**config.mk**
```make
export PLATFORM = asap7
export DESIGN_NAME = bitstream_decoder
export DESIGN_NICKNAME = d
export VERILOG_FILES = /design/src/rtl/bitstream_pkg.sv /design/src/rtl/bitstream_counter.sv /design/src/rtl/bitstream_decoder.sv
export SDC_FILE = /design/constraint.sdc
export NUM_CORES = 1
export LEC_CHECK = 0
export ABC_CLOCK_PERIOD_IN_PS = 370
export BUFFER_PORTS_ARGS = -buffer_cell BUFx2_ASAP7_75t_R
export CORE_ASPECT_RATIO = 1.2
export CORE_MARGIN = 1.2
export CORE_UTILIZATION = 50
export CORNER = TC
export DETAILED_ROUTE_END_ITERATION = 12
export PLACE_DENSITY_LB_ADDON = 0.2
export SLEW_MARGIN = 25
export SYNTH_ARGS = -nofsm -noshare
export SYNTH_HDL_FRONTEND = slang
export SYNTH_SLANG_ARGS = --single-unit
export TNS_END_PERCENT = 50
```
**constraint.sdc**
```tcl
# times in ps, capacitances in fF
create_clock -name clk -period 370 [get_ports clk]
set_input_delay 74 -clock clk [delete_from_list [all_inputs] [get_ports clk]]
set_output_delay 74 -clock clk [all_outputs]
set_load 2 [all_outputs]
```
**src/rtl/bitstream_pkg.sv**
```systemverilog
// Shared types for the bitstream decoder: controller state encoding.
package bitstream_pkg;

  typedef enum logic [1:0] {
    IDLE  = 2'd0,
    ACCUM = 2'd1,
    HOLD  = 2'd2
  } state_t;

endpackage

```
**src/rtl/bitstream_counter.sv**
```systemverilog
// Per-lane ones counter: clear wins over enable, count lands one edge after its sample, saturates at WINDOW_LEN.
// No flow control of its own; the decoder gates enable.
module bitstream_counter #(
  parameter int WINDOW_LEN  = 256,
  parameter int COUNT_WIDTH = $clog2(WINDOW_LEN + 1)
) (
  input  logic                   clk,
  input  logic                   n_rst,
  input  logic                   clear,
  input  logic                   enable,
  input  logic                   bit_in,
  output logic [COUNT_WIDTH-1:0] count
);

  localparam logic [COUNT_WIDTH-1:0] COUNT_MAX = COUNT_WIDTH'(WINDOW_LEN);

  logic [COUNT_WIDTH-1:0] count_q, count_d;

  always_comb begin
    count_d = count_q;
    if (clear) begin
      count_d = '0;
    end else if (enable && bit_in && (count_q != COUNT_MAX)) begin
      count_d = count_q + COUNT_WIDTH'(1);
    end
  end

  always_ff @(posedge clk) begin
    if (!n_rst) begin
      count_q <= '0;
    end else begin
      count_q <= count_d;
    end
  end

  assign count = count_q;

endmodule

```
**src/rtl/bitstream_decoder.sv**
```systemverilog
// Converts NEURON_COUNT stochastic bitstreams into ones-counts and bipolar values over a WINDOW_LEN-sample window.
// Result valid WINDOW_LEN edges after start; held until out_ready, with start+out_ready chaining windows.
module bitstream_decoder #(
  parameter int NEURON_COUNT = 2,
  parameter int WINDOW_LEN   = 256,
  localparam int COUNT_WIDTH = $clog2(WINDOW_LEN + 1)
) (
  input  logic                                     clk,
  input  logic                                     n_rst,
  input  logic [NEURON_COUNT-1:0]                  stream_in,
  input  logic                                     start,
  input  logic                                     out_ready,
  output logic                                     busy,
  output logic                                     out_valid,
  output logic [NEURON_COUNT-1:0][COUNT_WIDTH-1:0] out_count,
  output logic [NEURON_COUNT-1:0][COUNT_WIDTH:0]   out_bipolar
);

  import bitstream_pkg::*;

  localparam logic [COUNT_WIDTH-1:0] LAST_SAMPLE  = COUNT_WIDTH'(WINDOW_LEN - 1);
  localparam logic [COUNT_WIDTH:0]   BIPOLAR_MAX  = (COUNT_WIDTH + 1)'(WINDOW_LEN);
  localparam logic [COUNT_WIDTH:0]   BIPOLAR_MIN  = (COUNT_WIDTH + 1)'(-WINDOW_LEN);
  localparam logic [COUNT_WIDTH:0]   BIPOLAR_STEP = (COUNT_WIDTH + 1)'(2);

  state_t                                   state_q, state_d;
  logic [COUNT_WIDTH-1:0]                   sample_q, sample_d;
  logic [NEURON_COUNT-1:0][COUNT_WIDTH:0]   bipolar_q, bipolar_d;
  logic                                     lane_clear;
  logic                                     lane_enable;

  always_comb begin
    state_d     = state_q;
    sample_d    = sample_q;
    lane_clear  = 1'b0;
    lane_enable = 1'b0;
    busy        = 1'b0;
    out_valid   = 1'b0;
    case (state_q)
      IDLE: begin
        if (start) begin
          lane_clear = 1'b1;
          sample_d   = '0;
          state_d    = ACCUM;
        end
      end
      ACCUM: begin
        busy        = 1'b1;
        lane_enable = 1'b1;
        sample_d    = sample_q + COUNT_WIDTH'(1);
        if (sample_q == LAST_SAMPLE) begin
          state_d = HOLD;
        end
      end
      HOLD: begin
        out_valid = 1'b1;
        // start only counts once the held result has been consumed
        if (out_ready) begin
          if (start) begin
            lane_clear = 1'b1;
            sample_d   = '0;
            state_d    = ACCUM;
          end else begin
            state_d = IDLE;
          end
        end
      end
      default: state_d = IDLE;
    endcase
  end

  // Bipolar value kept as its own register: starts at -WINDOW_LEN and steps by 2 per one
  always_comb begin
    bipolar_d = bipolar_q;
    for (int i = 0; i < NEURON_COUNT; i++) begin
      if (lane_clear) begin
        bipolar_d[i] = BIPOLAR_MIN;
      end else if (lane_enable && stream_in[i] && (bipolar_q[i] != BIPOLAR_MAX)) begin
        bipolar_d[i] = bipolar_q[i] + BIPOLAR_STEP;
      end
    end
  end

  always_ff @(posedge clk) begin
    if (!n_rst) begin
      state_q   <= IDLE;
      sample_q  <= '0;
      bipolar_q <= {NEURON_COUNT{BIPOLAR_MIN}};
    end else begin
      state_q   <= state_d;
      sample_q  <= sample_d;
      bipolar_q <= bipolar_d;
    end
  end

  for (genvar i = 0; i < NEURON_COUNT; i++) begin : g_lane
    bitstream_counter #(
      .WINDOW_LEN  (WINDOW_LEN),
      .COUNT_WIDTH (COUNT_WIDTH)
    ) u_counter (
      .clk    (clk),
      .n_rst  (n_rst),
      .clear  (lane_clear),
      .enable (lane_enable),
      .bit_in (stream_in[i]),
      .count  (out_count[i])
    );
  end

  assign out_bipolar = bipolar_q;

endmodule

```
==> results of run 1 <==
[power groups by stage]
stage          Combinational, W  Sequential, W   Clock, W
4_1_cts               0.0000195       0.000152  0.0000955
3_3_place_gp          0.0000193       0.000159          0
2_1_floorplan         0.0000175       0.000159          0
6_report              0.0000194       0.000152  0.0000941
5_1_grt               0.0000206       0.000152  0.0000999
3_5_place_dp          0.0000194       0.000159          0
[per-stage QoR]
step / worst slack, ps / util [%] / total power (W)
floorplan: 121 / - / 0.000176
global placement: 84.0 / 58.1 / 0.000179
detailed placement: 80.2 / 58.1 / 0.000179
CTS: 32.1 / 59.5 / 0.000267
global route: 16.7 / 59.5 / 0.000273
finish: 32.7 / 59.5 / 0.000266
[final cells by class]
| type | count | area (um^2) | share of cell area [%] |
|---|---|---|---|
| Tie cell | 2 | 0.0875 | 0.215 |
| Timing Repair Buffer | 44 | 3.22 | 7.93 |
| Inverter | 49 | 2.19 | 5.38 |
| Tap cell | 66 | 1.92 | 4.73 |
| Multi-Input combinational cell | 178 | 18.6 | 45.7 |
| Sequential cell | 47 | 13.7 | 33.7 |
| Clock buffer | 6 | 0.802 | 1.97 |
| Clock inverter | 2 | 0.146 | 0.359 |
[cells by family (layout without fill, tap and decap cells)]
logic type | count (synthesis) | count (layout) | share of synthesized area [%]
DFF | 47 | 47 | 38.3
other | 1 | 2 | 0.122
buffers and inverters | 65 | 101 | 9.66
and+or+nand+nor | 116 | 116 | 31.3
AOI/OAI and AO/OA | 54 | 54 | 17.1
xor gates and xnor gates | 8 | 8 | 3.59
[critical path, cell delays in order (launching register included)]
cell	delay (ps)
DFFHQNx1	66
INVx1	31
NAND2x1	47
INVx2	31
BUFx2	31
[flip-flops by register name (all words and copies together), names as in the netlist]
register and cells:
sample_q 9, g_lane.u_counter.count 18, out_bipolar 18, state_q 2
[routing by layer]
metal,wire [um],GRT usage [%],share of wire (%)
M2,253,14.9,39
M3,319,13.8,49
M4,48,2.17,7.4
M5,29,2.47,4.5
M6,0,0,0
M7,0,0,0
[cells in the final DEF (no fill, tap or decap), types with 6 or more instances in the layout]
| cell | netlist | final |
|---|---|---|
| AND2x2 | 13 | 13 |
| NAND2x1 | 8 | 8 |
| AO21x1 | 9 | 9 |
| NOR2x1 | 6 | 6 |
| OR2x2 | 7 | 7 |
| AND4x1 | 6 | 6 |
| XNOR2x2 | 8 | 8 |
| INVx1 | 47 | 47 |
| DFFHQNx1 | 47 | 47 |
| OA211x2 | 9 | 9 |
| OR5x1 | 13 | 13 |
| BUFx2 | 11 | 48 |
| OAI21x1 | 18 | 18 |
| OR4x1 | 8 | 8 |
| OR3x1 | 21 | 21 |
| OA21x2 | 10 | 10 |
| AND3x1 | 24 | 24 |
[worst paths after layout]
check	start	to	slack (ps)	cells after the start
max	state_q[0]	busy	33	4
min	n_rst	sample_q[2]	43	2
max reg2reg	state_q[1]	g_lane[0].u_counter.count[8]	77	4
min reg2reg	out_bipolar[11]	out_bipolar[12]	69	2
==> run_results.csv, run 1 <==
group,metric,value,unit
grt,grt_max_degree,34,
placed_design,place_area,39.7,um^2
detailed_routing,first_iter_violations,86,
yosys,ys_seq_area_share,38.3,%
final_layout,drive_above_1_share,32.3,%
yosys,postSynthAreaPerCell,0.123,um^2
detailed_routing,drt_pass1_iterations,4,
sta,final_hold_viol_count,0,
final_layout,diodes,0,
floorplan,io_pins,46,
floorplan,core.rowCount,33,
floorplan,die_h,11.7,um
sta,fin_skew,6.26,ps
cts,cts_inserted_buffers,5,
setup_path,crit_arrival,263,ps
sta,slew_violations,0,
yosys,synth_area_leaders,"DFFHQNx1 38%, AND3x1 5.9%, OAI21x1 5.9%",
power_and_ir_drop,power_switching,0.0000660,W
yosys,synth_seq_cells,47,
sta,rsz0062_at_grt,"false",
sta,max_freq,2970,MHz
setup_path,crit_type,"register to output pin",
job,max-cap-violations,0,
grt,grtUsageTotal,6.84,%
power_and_ir_drop,clkPwrFrac,35.4,%
setup_path,cp-start-kind,"register",
yosys,syn-cell-area,35.8,um^2
power_and_ir_drop,pwr_density_cell,6540,nW/um^2
hold_path,hp-class,"input port to register",
power_and_ir_drop,max-vdd-ir-drop,0.00240,V
detailed_routing,vias_per_cell,6.75,
detailed_routing,post_drt_wl_per_cell,1.65,um
sta,post-route-min-period,337,ps
yosys,synth.top_cells.by_count,"47 x DFFHQNx1, 47 x INVx1, 24 x AND3x1",
cts,cts_resized,0,
floorplan,die-area,118,um^2
setup_path,crit_required,296,ps
floorplan,start_util,52.4,%
sta,maxSlewHeadroom,63.4,%
cts,clock_path_buffers,2,
sta,setup_tns,0,ps
grt,grt_pass1_wl,1.08,mm
cts,htree_num_levels,2,
yosys,synthCells,291,
final_layout,fin_area,40.6,um^2
detailed_routing,drt_wl_total,650,um
placed_design,place.gp.congestion,0.559,
power_and_ir_drop,combPwrFrac,7.3,%
floorplan,die_x,10.1,um
final_layout,areaGrowthSynthToFinish,13.6,%
cts,cts_tree,"built",
final_layout,stdcell_count,394,
floorplan,core,68.3,um^2
yosys,yosysWarningCount,1,
sta,timing_worst_slew_pin_value,117,ps
cts,cts_root_buf,"BUFx2",
sta,fin_hold_ws,42.9,ps
yosys,synth_top_area_share,38.3,%
sta,setup_viol,0,
run_status,status,"finished, final reports clean",
yosys,yosysTopAreaCell,"DFFHQNx1",
yosys,async_reset_ff_share,0,%
grt,overflow,0,
sta,period_share,91.1,%
cts,cts_hold_buf,0,
placed_design,placedCellCount,386,
cts,postCtsSetupBuffers,0,
setup_path,path_max_fanout,8,
detailed_routing,ant_nets,0,
yosys,ys.flop_type,"DFFHQNx1",
cts,cts.sinks,47,
yosys,yosysUniqueCellTypes,30,
cts,clk_latency,58,ps
power_and_ir_drop,p_int,0.000200,W
power_and_ir_drop,seqPwrFrac,57.3,%
detailed_routing,vias,2660,
setup_path,cp-end-kind,"output pin",
placed_design,post-dp-hpwl,490,um
final_layout,nets,333,
placed_design,io_buffers,43,
power_and_ir_drop,switching_share,24.8,%
detailed_routing,drc,0,
grt,grt_pass1_vias,2441,
cts,clk_pin_slew_worst_paths,45,ps
final_layout,fillers,405,
power_and_ir_drop,leakagePower,39.0,nW
Power figures use the tool's default switching activity.
==> run 2: changes to the inputs <==
--- a/config.mk
+++ b/config.mk
@@ -7,2 +7,3 @@
 export LEC_CHECK = 0
+export ABC_AREA = 1
 export ABC_CLOCK_PERIOD_IN_PS = 370
==> constraint.sdc (replaced) <==
# times in ps, capacitances in fF
create_clock -name clk -period 370 [get_ports clk]
set_input_delay 37 -clock clk [delete_from_list [all_inputs] [get_ports clk]]
set_output_delay 37 -clock clk [all_outputs]
set_load 2 [all_outputs]
==> run 2 against run 1 <==
Utilization is 1.0 points lower; sequential cell count did not move; combinational power is 65% higher; non-clock buffer count unchanged; largest power group unchanged; die area up 14%; synthesized cell count up 21%; cell area is 16% higher; routed wire length up 6.5%; first-iteration DRC count down 3.5%.
==> run_results.csv, run 2 <==
group,metric,value,unit
setup_path,crit_type,"register to register",
cts,clock_path_buffers,2,
yosys,synth_top_area_share,32.6,%
final_layout,areaGrowthSynthToFinish,12.4,%
floorplan,core.rowCount,36,
grt,grtUsageTotal,6.76,%
yosys,syn-cell-area,42.0,um^2
setup_path,cp-end-kind,"register",
yosys,synth.top_cells.by_count,"56 x INVx1, 47 x DFFHQNx1, 45 x NAND2x1",
sta,rsz0062_at_grt,"false",
final_layout,layout_common_cells,"56 x INVx1, 50 x BUFx2, 47 x DFFHQNx1, 45 x NAND2x1, 44 x NOR2x1",
power_and_ir_drop,p_int,0.000193,W
power_and_ir_drop,leakagePower,41.0,nW
power_and_ir_drop,pwr_density_cell,5580,nW/um^2
detailed_routing,drt_wl_total,692,um
grt,grt_max_degree,20,
detailed_routing,ant_nets,0,
yosys,synth_seq_cells,47,
yosys,yosysUniqueCellTypes,31,
cts,cts_root_buf,"BUFx2",
grt,grt_pass1_wl,1.20,mm
yosys,async_reset_ff_share,0,%
yosys,yosysWarningCount,1,
cts,cts_hold_buf,0,
floorplan,start_util,52.0,%
yosys,yosysTopAreaCell,"DFFHQNx1",
setup_path,max_stage_delay,85,ps
cts,cts_inserted_buffers,5,
yosys,synth_area_leaders,"DFFHQNx1 33%, NAND2x1 9.4%, NOR2x1 9.2%",
yosys,ys.flop_type,"DFFHQNx1",
cts,clk_latency,57,ps
cts,clk_pin_slew_worst_paths,44,ps
setup_path,path_max_fanout,16,
sta,setup_viol,0,
detailed_routing,drt_pass1_iterations,2,
cts,postCtsSetupBuffers,0,
cts,cts_tree,"built",
detailed_routing,drc,0,
power_and_ir_drop,combPwrFrac,12.1,%
setup_path,r2r_setup_slack,88,ps
floorplan,core,80.8,um^2
sta,setup_tns,0,ps
sta,maxSlewHeadroom,68.7,%
setup_path,path_cells,"NAND2x1, AO21x1, NAND2x2, INVx2, OAI21x1, AOI21x1",
hold_path,worstHoldPathCells,2,
cts,htree_num_levels,2,
setup_path,cpMaxStageDelayCell,"DFFHQNx1",
placed_design,io_buffers,43,
placed_design,place.gp.congestion,0.555,
sta,slew_violations,0,
power_and_ir_drop,switching_share,26.7,%
cts,cts.sinks,47,
detailed_routing,first_iter_violations,83,
yosys,yosys.cell_count.top_type,"INVx1",
hold_path,hp-class,"input port to register",
run_status,status,"finished, final reports clean",
final_layout,stdcell_count,470,
floorplan,io_pins,46,
final_layout,diodes,0,
sta,fin_skew,5.93,ps
power_and_ir_drop,clkPwrFrac,29.4,%
sta,timing_worst_slew_pin_value,100,ps
yosys,ys_seq_area_share,32.6,%
floorplan,die_h,12.4,um
sta,post-route-min-period,282,ps
power_and_ir_drop,power_switching,0.0000703,W
setup_path,crit_arrival,324,ps
floorplan,die_x,10.8,um
setup_path,crit_required,412,ps
final_layout,nets,403,
final_layout,final_common_cell,"INVx1",
placed_design,post-dp-hpwl,550,um
yosys,postSynthAreaPerCell,0.120,um^2
sta,fin_hold_ws,3.84,ps
detailed_routing,post_drt_wl_per_cell,1.47,um
setup_path,rr_worst_depth,6,
sta,period_share,76.2,%
placed_design,placedCellCount,462,
final_layout,drive_above_1_share,26.6,%
setup_path,cp-start-kind,"register",
sta,final_hold_viol_count,0,
job,max-cap-violations,0,
detailed_routing,vias_per_cell,5.96,
detailed_routing,vias,2802,
grt,grt_pass1_vias,2764,
cts,cts_resized,0,
yosys,synthCells,351,
floorplan,die-area,134,um^2
sta,max_freq,3550,MHz
power_and_ir_drop,seqPwrFrac,58.4,%
grt,overflow,0,
power_and_ir_drop,max-vdd-ir-drop,0.00175,V
==> run 2: cell count changes in the layout (fill, tap and decap cells not counted), moves of 12 or more <==
cell and change:
NAND2x1 +37, AND3x1 -12, AOI21x1 +21, NOR2x1 +38
OR3x1 -18, OR5x1 -13
==> run 2: per-stage QoR <==
stage	power (W)	setup slack (ps)	utilization [%]	cell area (um^2)
6_report	0.000264	87.9	58.5	47.3
5_1_grt	0.000271	77.8	58.5	47.3
4_1_cts	0.000265	92.0	58.5	47.3
3_5_place_dp	0.000193	97.9	57.6	46.6
3_3_place_gp	0.000193	101	57.6	46.6
2_1_floorplan	0.000191	120	-	42.1
==> run 2: kinds of logic after synthesis <==
| logic type | after synthesis | synth area share, % |
|---|---|---|
| AO/OA/AOI/OAI | 69 | 18.7 |
| XOR/XNOR | 5 | 1.91 |
| buffers and inverters | 72 | 9.40 |
| flip-flops | 47 | 32.6 |
| other | 1 | 0.104 |
| AND/OR/NAND/NOR | 157 | 37.3 |
==> run 2: final cells by class <==
| cell class | instances | area, um^2 |
|---|---|---|
| Fill cell | 472 | 33.5 |
| Multi-Input combinational cell | 231 | 24.3 |
| Sequential cell | 47 | 13.7 |
| Timing Repair Buffer | 44 | 3.22 |
| Inverter | 66 | 3.11 |
| Tap cell | 72 | 2.10 |
| Clock buffer | 8 | 0.714 |
| Tie cell | 2 | 0.0875 |
==> run 2: worst paths after layout <==
kind / from / end
max: state_q[0] / out_bipolar[13]
min: n_rst / sample_q[6]
max reg2reg: state_q[0] / out_bipolar[13]
min reg2reg: out_bipolar[12] / out_bipolar[12]
==> run 2: layer usage <==
layer	share of wire (%)	up-vias	track usage (%)	routed length (um)
M1	-	1192	-	-
M2	40	1480	14.6	277
M3	50	99	14.0	344
M4	5.8	31	2.01	40
M5	4.3	0	2.20	30
M6	0	0	0	0
M7	0	-	0	0
==> run 2: power groups by stage <==
| stage | Clock [W] | Sequential (W) | Combinational [W] |
|---|---|---|---|
| final | 0.0000776 | 0.000154 | 0.0000320 |
| after CTS | 0.0000790 | 0.000154 | 0.0000323 |
| after global routing | 0.0000829 | 0.000154 | 0.0000338 |
| after detailed placement | 0 | 0.000161 | 0.0000321 |
| after floorplan | 0 | 0.000161 | 0.0000298 |
| after global placement | 0 | 0.000161 | 0.0000321 |
==> run 2: worst max-delay path: cells and delay by family, from the launching register on <==
| kind | cells | cell delay (ps) |
|---|---|---|
| DFF | 1 | 85 |
| buffers and inverters | 1 | 47 |
| and+or+nand+nor | 2 | 42 |
| AOI/OAI and AO/OA | 3 | 85 |
==> run 3: changes to the inputs <==
Settings changed: ABC_CLOCK_PERIOD_IN_PS 370 to 278.
Clock period 370 ps to 278 ps, I/O delays scaled along.
==> run 3 against run 2 <==
Register-to-register slack got worse by 66 ps; combinational power increased by 39%; non-clock buffer count increased by 12; cell area increased by 2.2%; setup slack got worse by 66 ps; routed wire length increased by 3.9%; sequential cell count unchanged; utilization increased by 1.3 points; final cell count increased by 2.6%; critical path depth unchanged; maximum frequency increased by 10%; critical path type unchanged; highest routed layer unchanged.
==> run_results.csv, run 3 (synthesis gave the netlist of run 2 again) <==
group,metric,value,unit
run_status,status,"finished, final reports clean",
job,max-cap-violations,0,
setup_path,crit_required,320,ps
power_and_ir_drop,max-vdd-ir-drop,0.00261,V
final_layout,nets,415,
floorplan,die_h,12.4,um
setup_path,cp-start-kind,"register",
setup_path,cp-end-kind,"register",
detailed_routing,first_iter_violations,39,
cts,clock_path_buffers,2,
sta,fin_skew,5.69,ps
floorplan,io_pins,46,
sta,setup_tns,0,ps
detailed_routing,drt_pass1_iterations,2,
power_and_ir_drop,leakagePower,43.0,nW
hold_path,min-delay-start,"n_rst",
setup_path,r2r_start,"state_q[0]",
cts,cts_root_buf,"BUFx2",
final_layout,diodes,0,
cts,htree_num_levels,2,
detailed_routing,drc,0,
grt,grt_pass1_vias,2831,
placed_design,place.gp.congestion,0.559,
setup_path,path_max_fanout,19,
floorplan,die_x,10.8,um
sta,period_share,92.0,%
detailed_routing,drt_wl_total,719,um
detailed_routing,post_drt_wl_per_cell,1.49,um
sta,slew_violations,0,
cts,cts_tree,"built",
sta,final_hold_viol_count,0,
cts,cts_inserted_buffers,5,
floorplan,die-area,134,um^2
sta,rsz0062_at_grt,"false",
grt,overflow,0,
sta,max_freq,3910,MHz
final_layout,drive_above_1_share,28.8,%
placed_design,post-dp-hpwl,571,um
grt,grt_pass1_wl,1.21,mm
detailed_routing,ant_nets,0,
setup_path,crit_type,"register to register",
power_and_ir_drop,pwr_density_cell,7320,nW/um^2
cts,clk_latency,57,ps
sta,setup_viol,0,
floorplan,core,80.8,um^2
detailed_routing,vias,2804,
grt,grtUsageTotal,6.97,%
setup_path,crit_arrival,298,ps
final_layout,fillers,478,
setup_path,startpoint,"state_q[0]",
cts,cts.sinks,47,
final_layout,areaGrowthSynthToFinish,14.9,%
placed_design,io_buffers,43,
sta,maxSlewHeadroom,69.1,%
hold_path,hp-class,"input port to register",
floorplan,core.rowCount,36,
grt,grt_max_degree,20,
cts,clk_pin_slew_worst_paths,42,ps
final_layout,final_common_cell,"INVx1",
final_layout,fin_util,59.8,%
detailed_routing,vias_per_cell,5.82,
final_layout,layout_common_cells,"56 x INVx1, 52 x BUFx2, 47 x DFFHQNx1, 45 x NAND2x1, 44 x NOR2x1",
sta,timing_worst_slew_pin_value,98.8,ps
floorplan,start_util,52.0,%
sta,post-route-min-period,256,ps
==> run 3: cell types whose count changed in the layout (fill, tap and decap cells not counted), sizes merged <==
| cell | before | now |
|---|---|---|
| BUF | 52 | 64 |
==> run 3: per-stage QoR <==
stage,instance area [um^2],cells,setup slack [ps],power (W),hold slack (ps)
floorplan,42.1,352,27.8,0.000254,30.6
global placement,47.4,472,29.3,0.000259,59.4
detailed placement,47.4,472,27.7,0.000259,61.2
CTS,48.3,482,21.8,0.000356,9.74
global route,48.3,482,10.6,0.000363,7.36
finish,48.3,482,22.1,0.000354,11.8
==> run 3: worst max-delay path, stage by stage (launching register included) <==
cell	delay (ps)
DFFHQNx1	84
NAND2x1	24
AO21x1	28
NAND2x2	13
BUFx3	40
AO21x1	34
AOI21x1	13
==> run 3: timing repair <==
action                    in CTS  in global routing
hold buffers                   2                  0
setup buffers                  0                  0
gates resized for setup        0                  0
hold endpoints to repair       3                  0
==> run 3: final timing paths <==
kind	to	slack (ps)	depth (start not counted)
max	out_bipolar[12]	22	6
min	state_q[0]	12	3
max reg2reg	out_bipolar[12]	22	6
min reg2reg	out_bipolar[12]	59	1
==> run 3: metal layers <==
metal  vias up  routed length (um)  share of wire, %  global-route usage [%]
M4          28                  52               7.2                    2.81
M1        1216                   -                 -                       -
M5           0                  27               3.8                    2.20
M7           -                   0                 0                       0
M3          96                 359                50                    14.8
M2        1464                 279                39                    14.0
M6           0                   0                 0                       0
==> run 3: layout make-up <==
type	count	area, um^2	area share, %
Clock buffer	8	0.714	1.48
Sequential cell	47	13.7	28.4
Multi-Input combinational cell	231	24.3	50.4
Inverter	66	3.11	6.43
Timing Repair Buffer	56	4.24	8.78
Tap cell	72	2.10	4.35
Tie cell	2	0.0875	0.181
==> run 3: report_power, final <==
| group | total, W | switching (W) | internal (W) |
|---|---|---|---|
| logic | 0.0000446 | 0.0000278 | 0.0000167 |
| registers | 0.000205 | 0.00000359 | 0.000201 |
| clock network | 0.000104 | 0.0000637 | 0.0000404 |
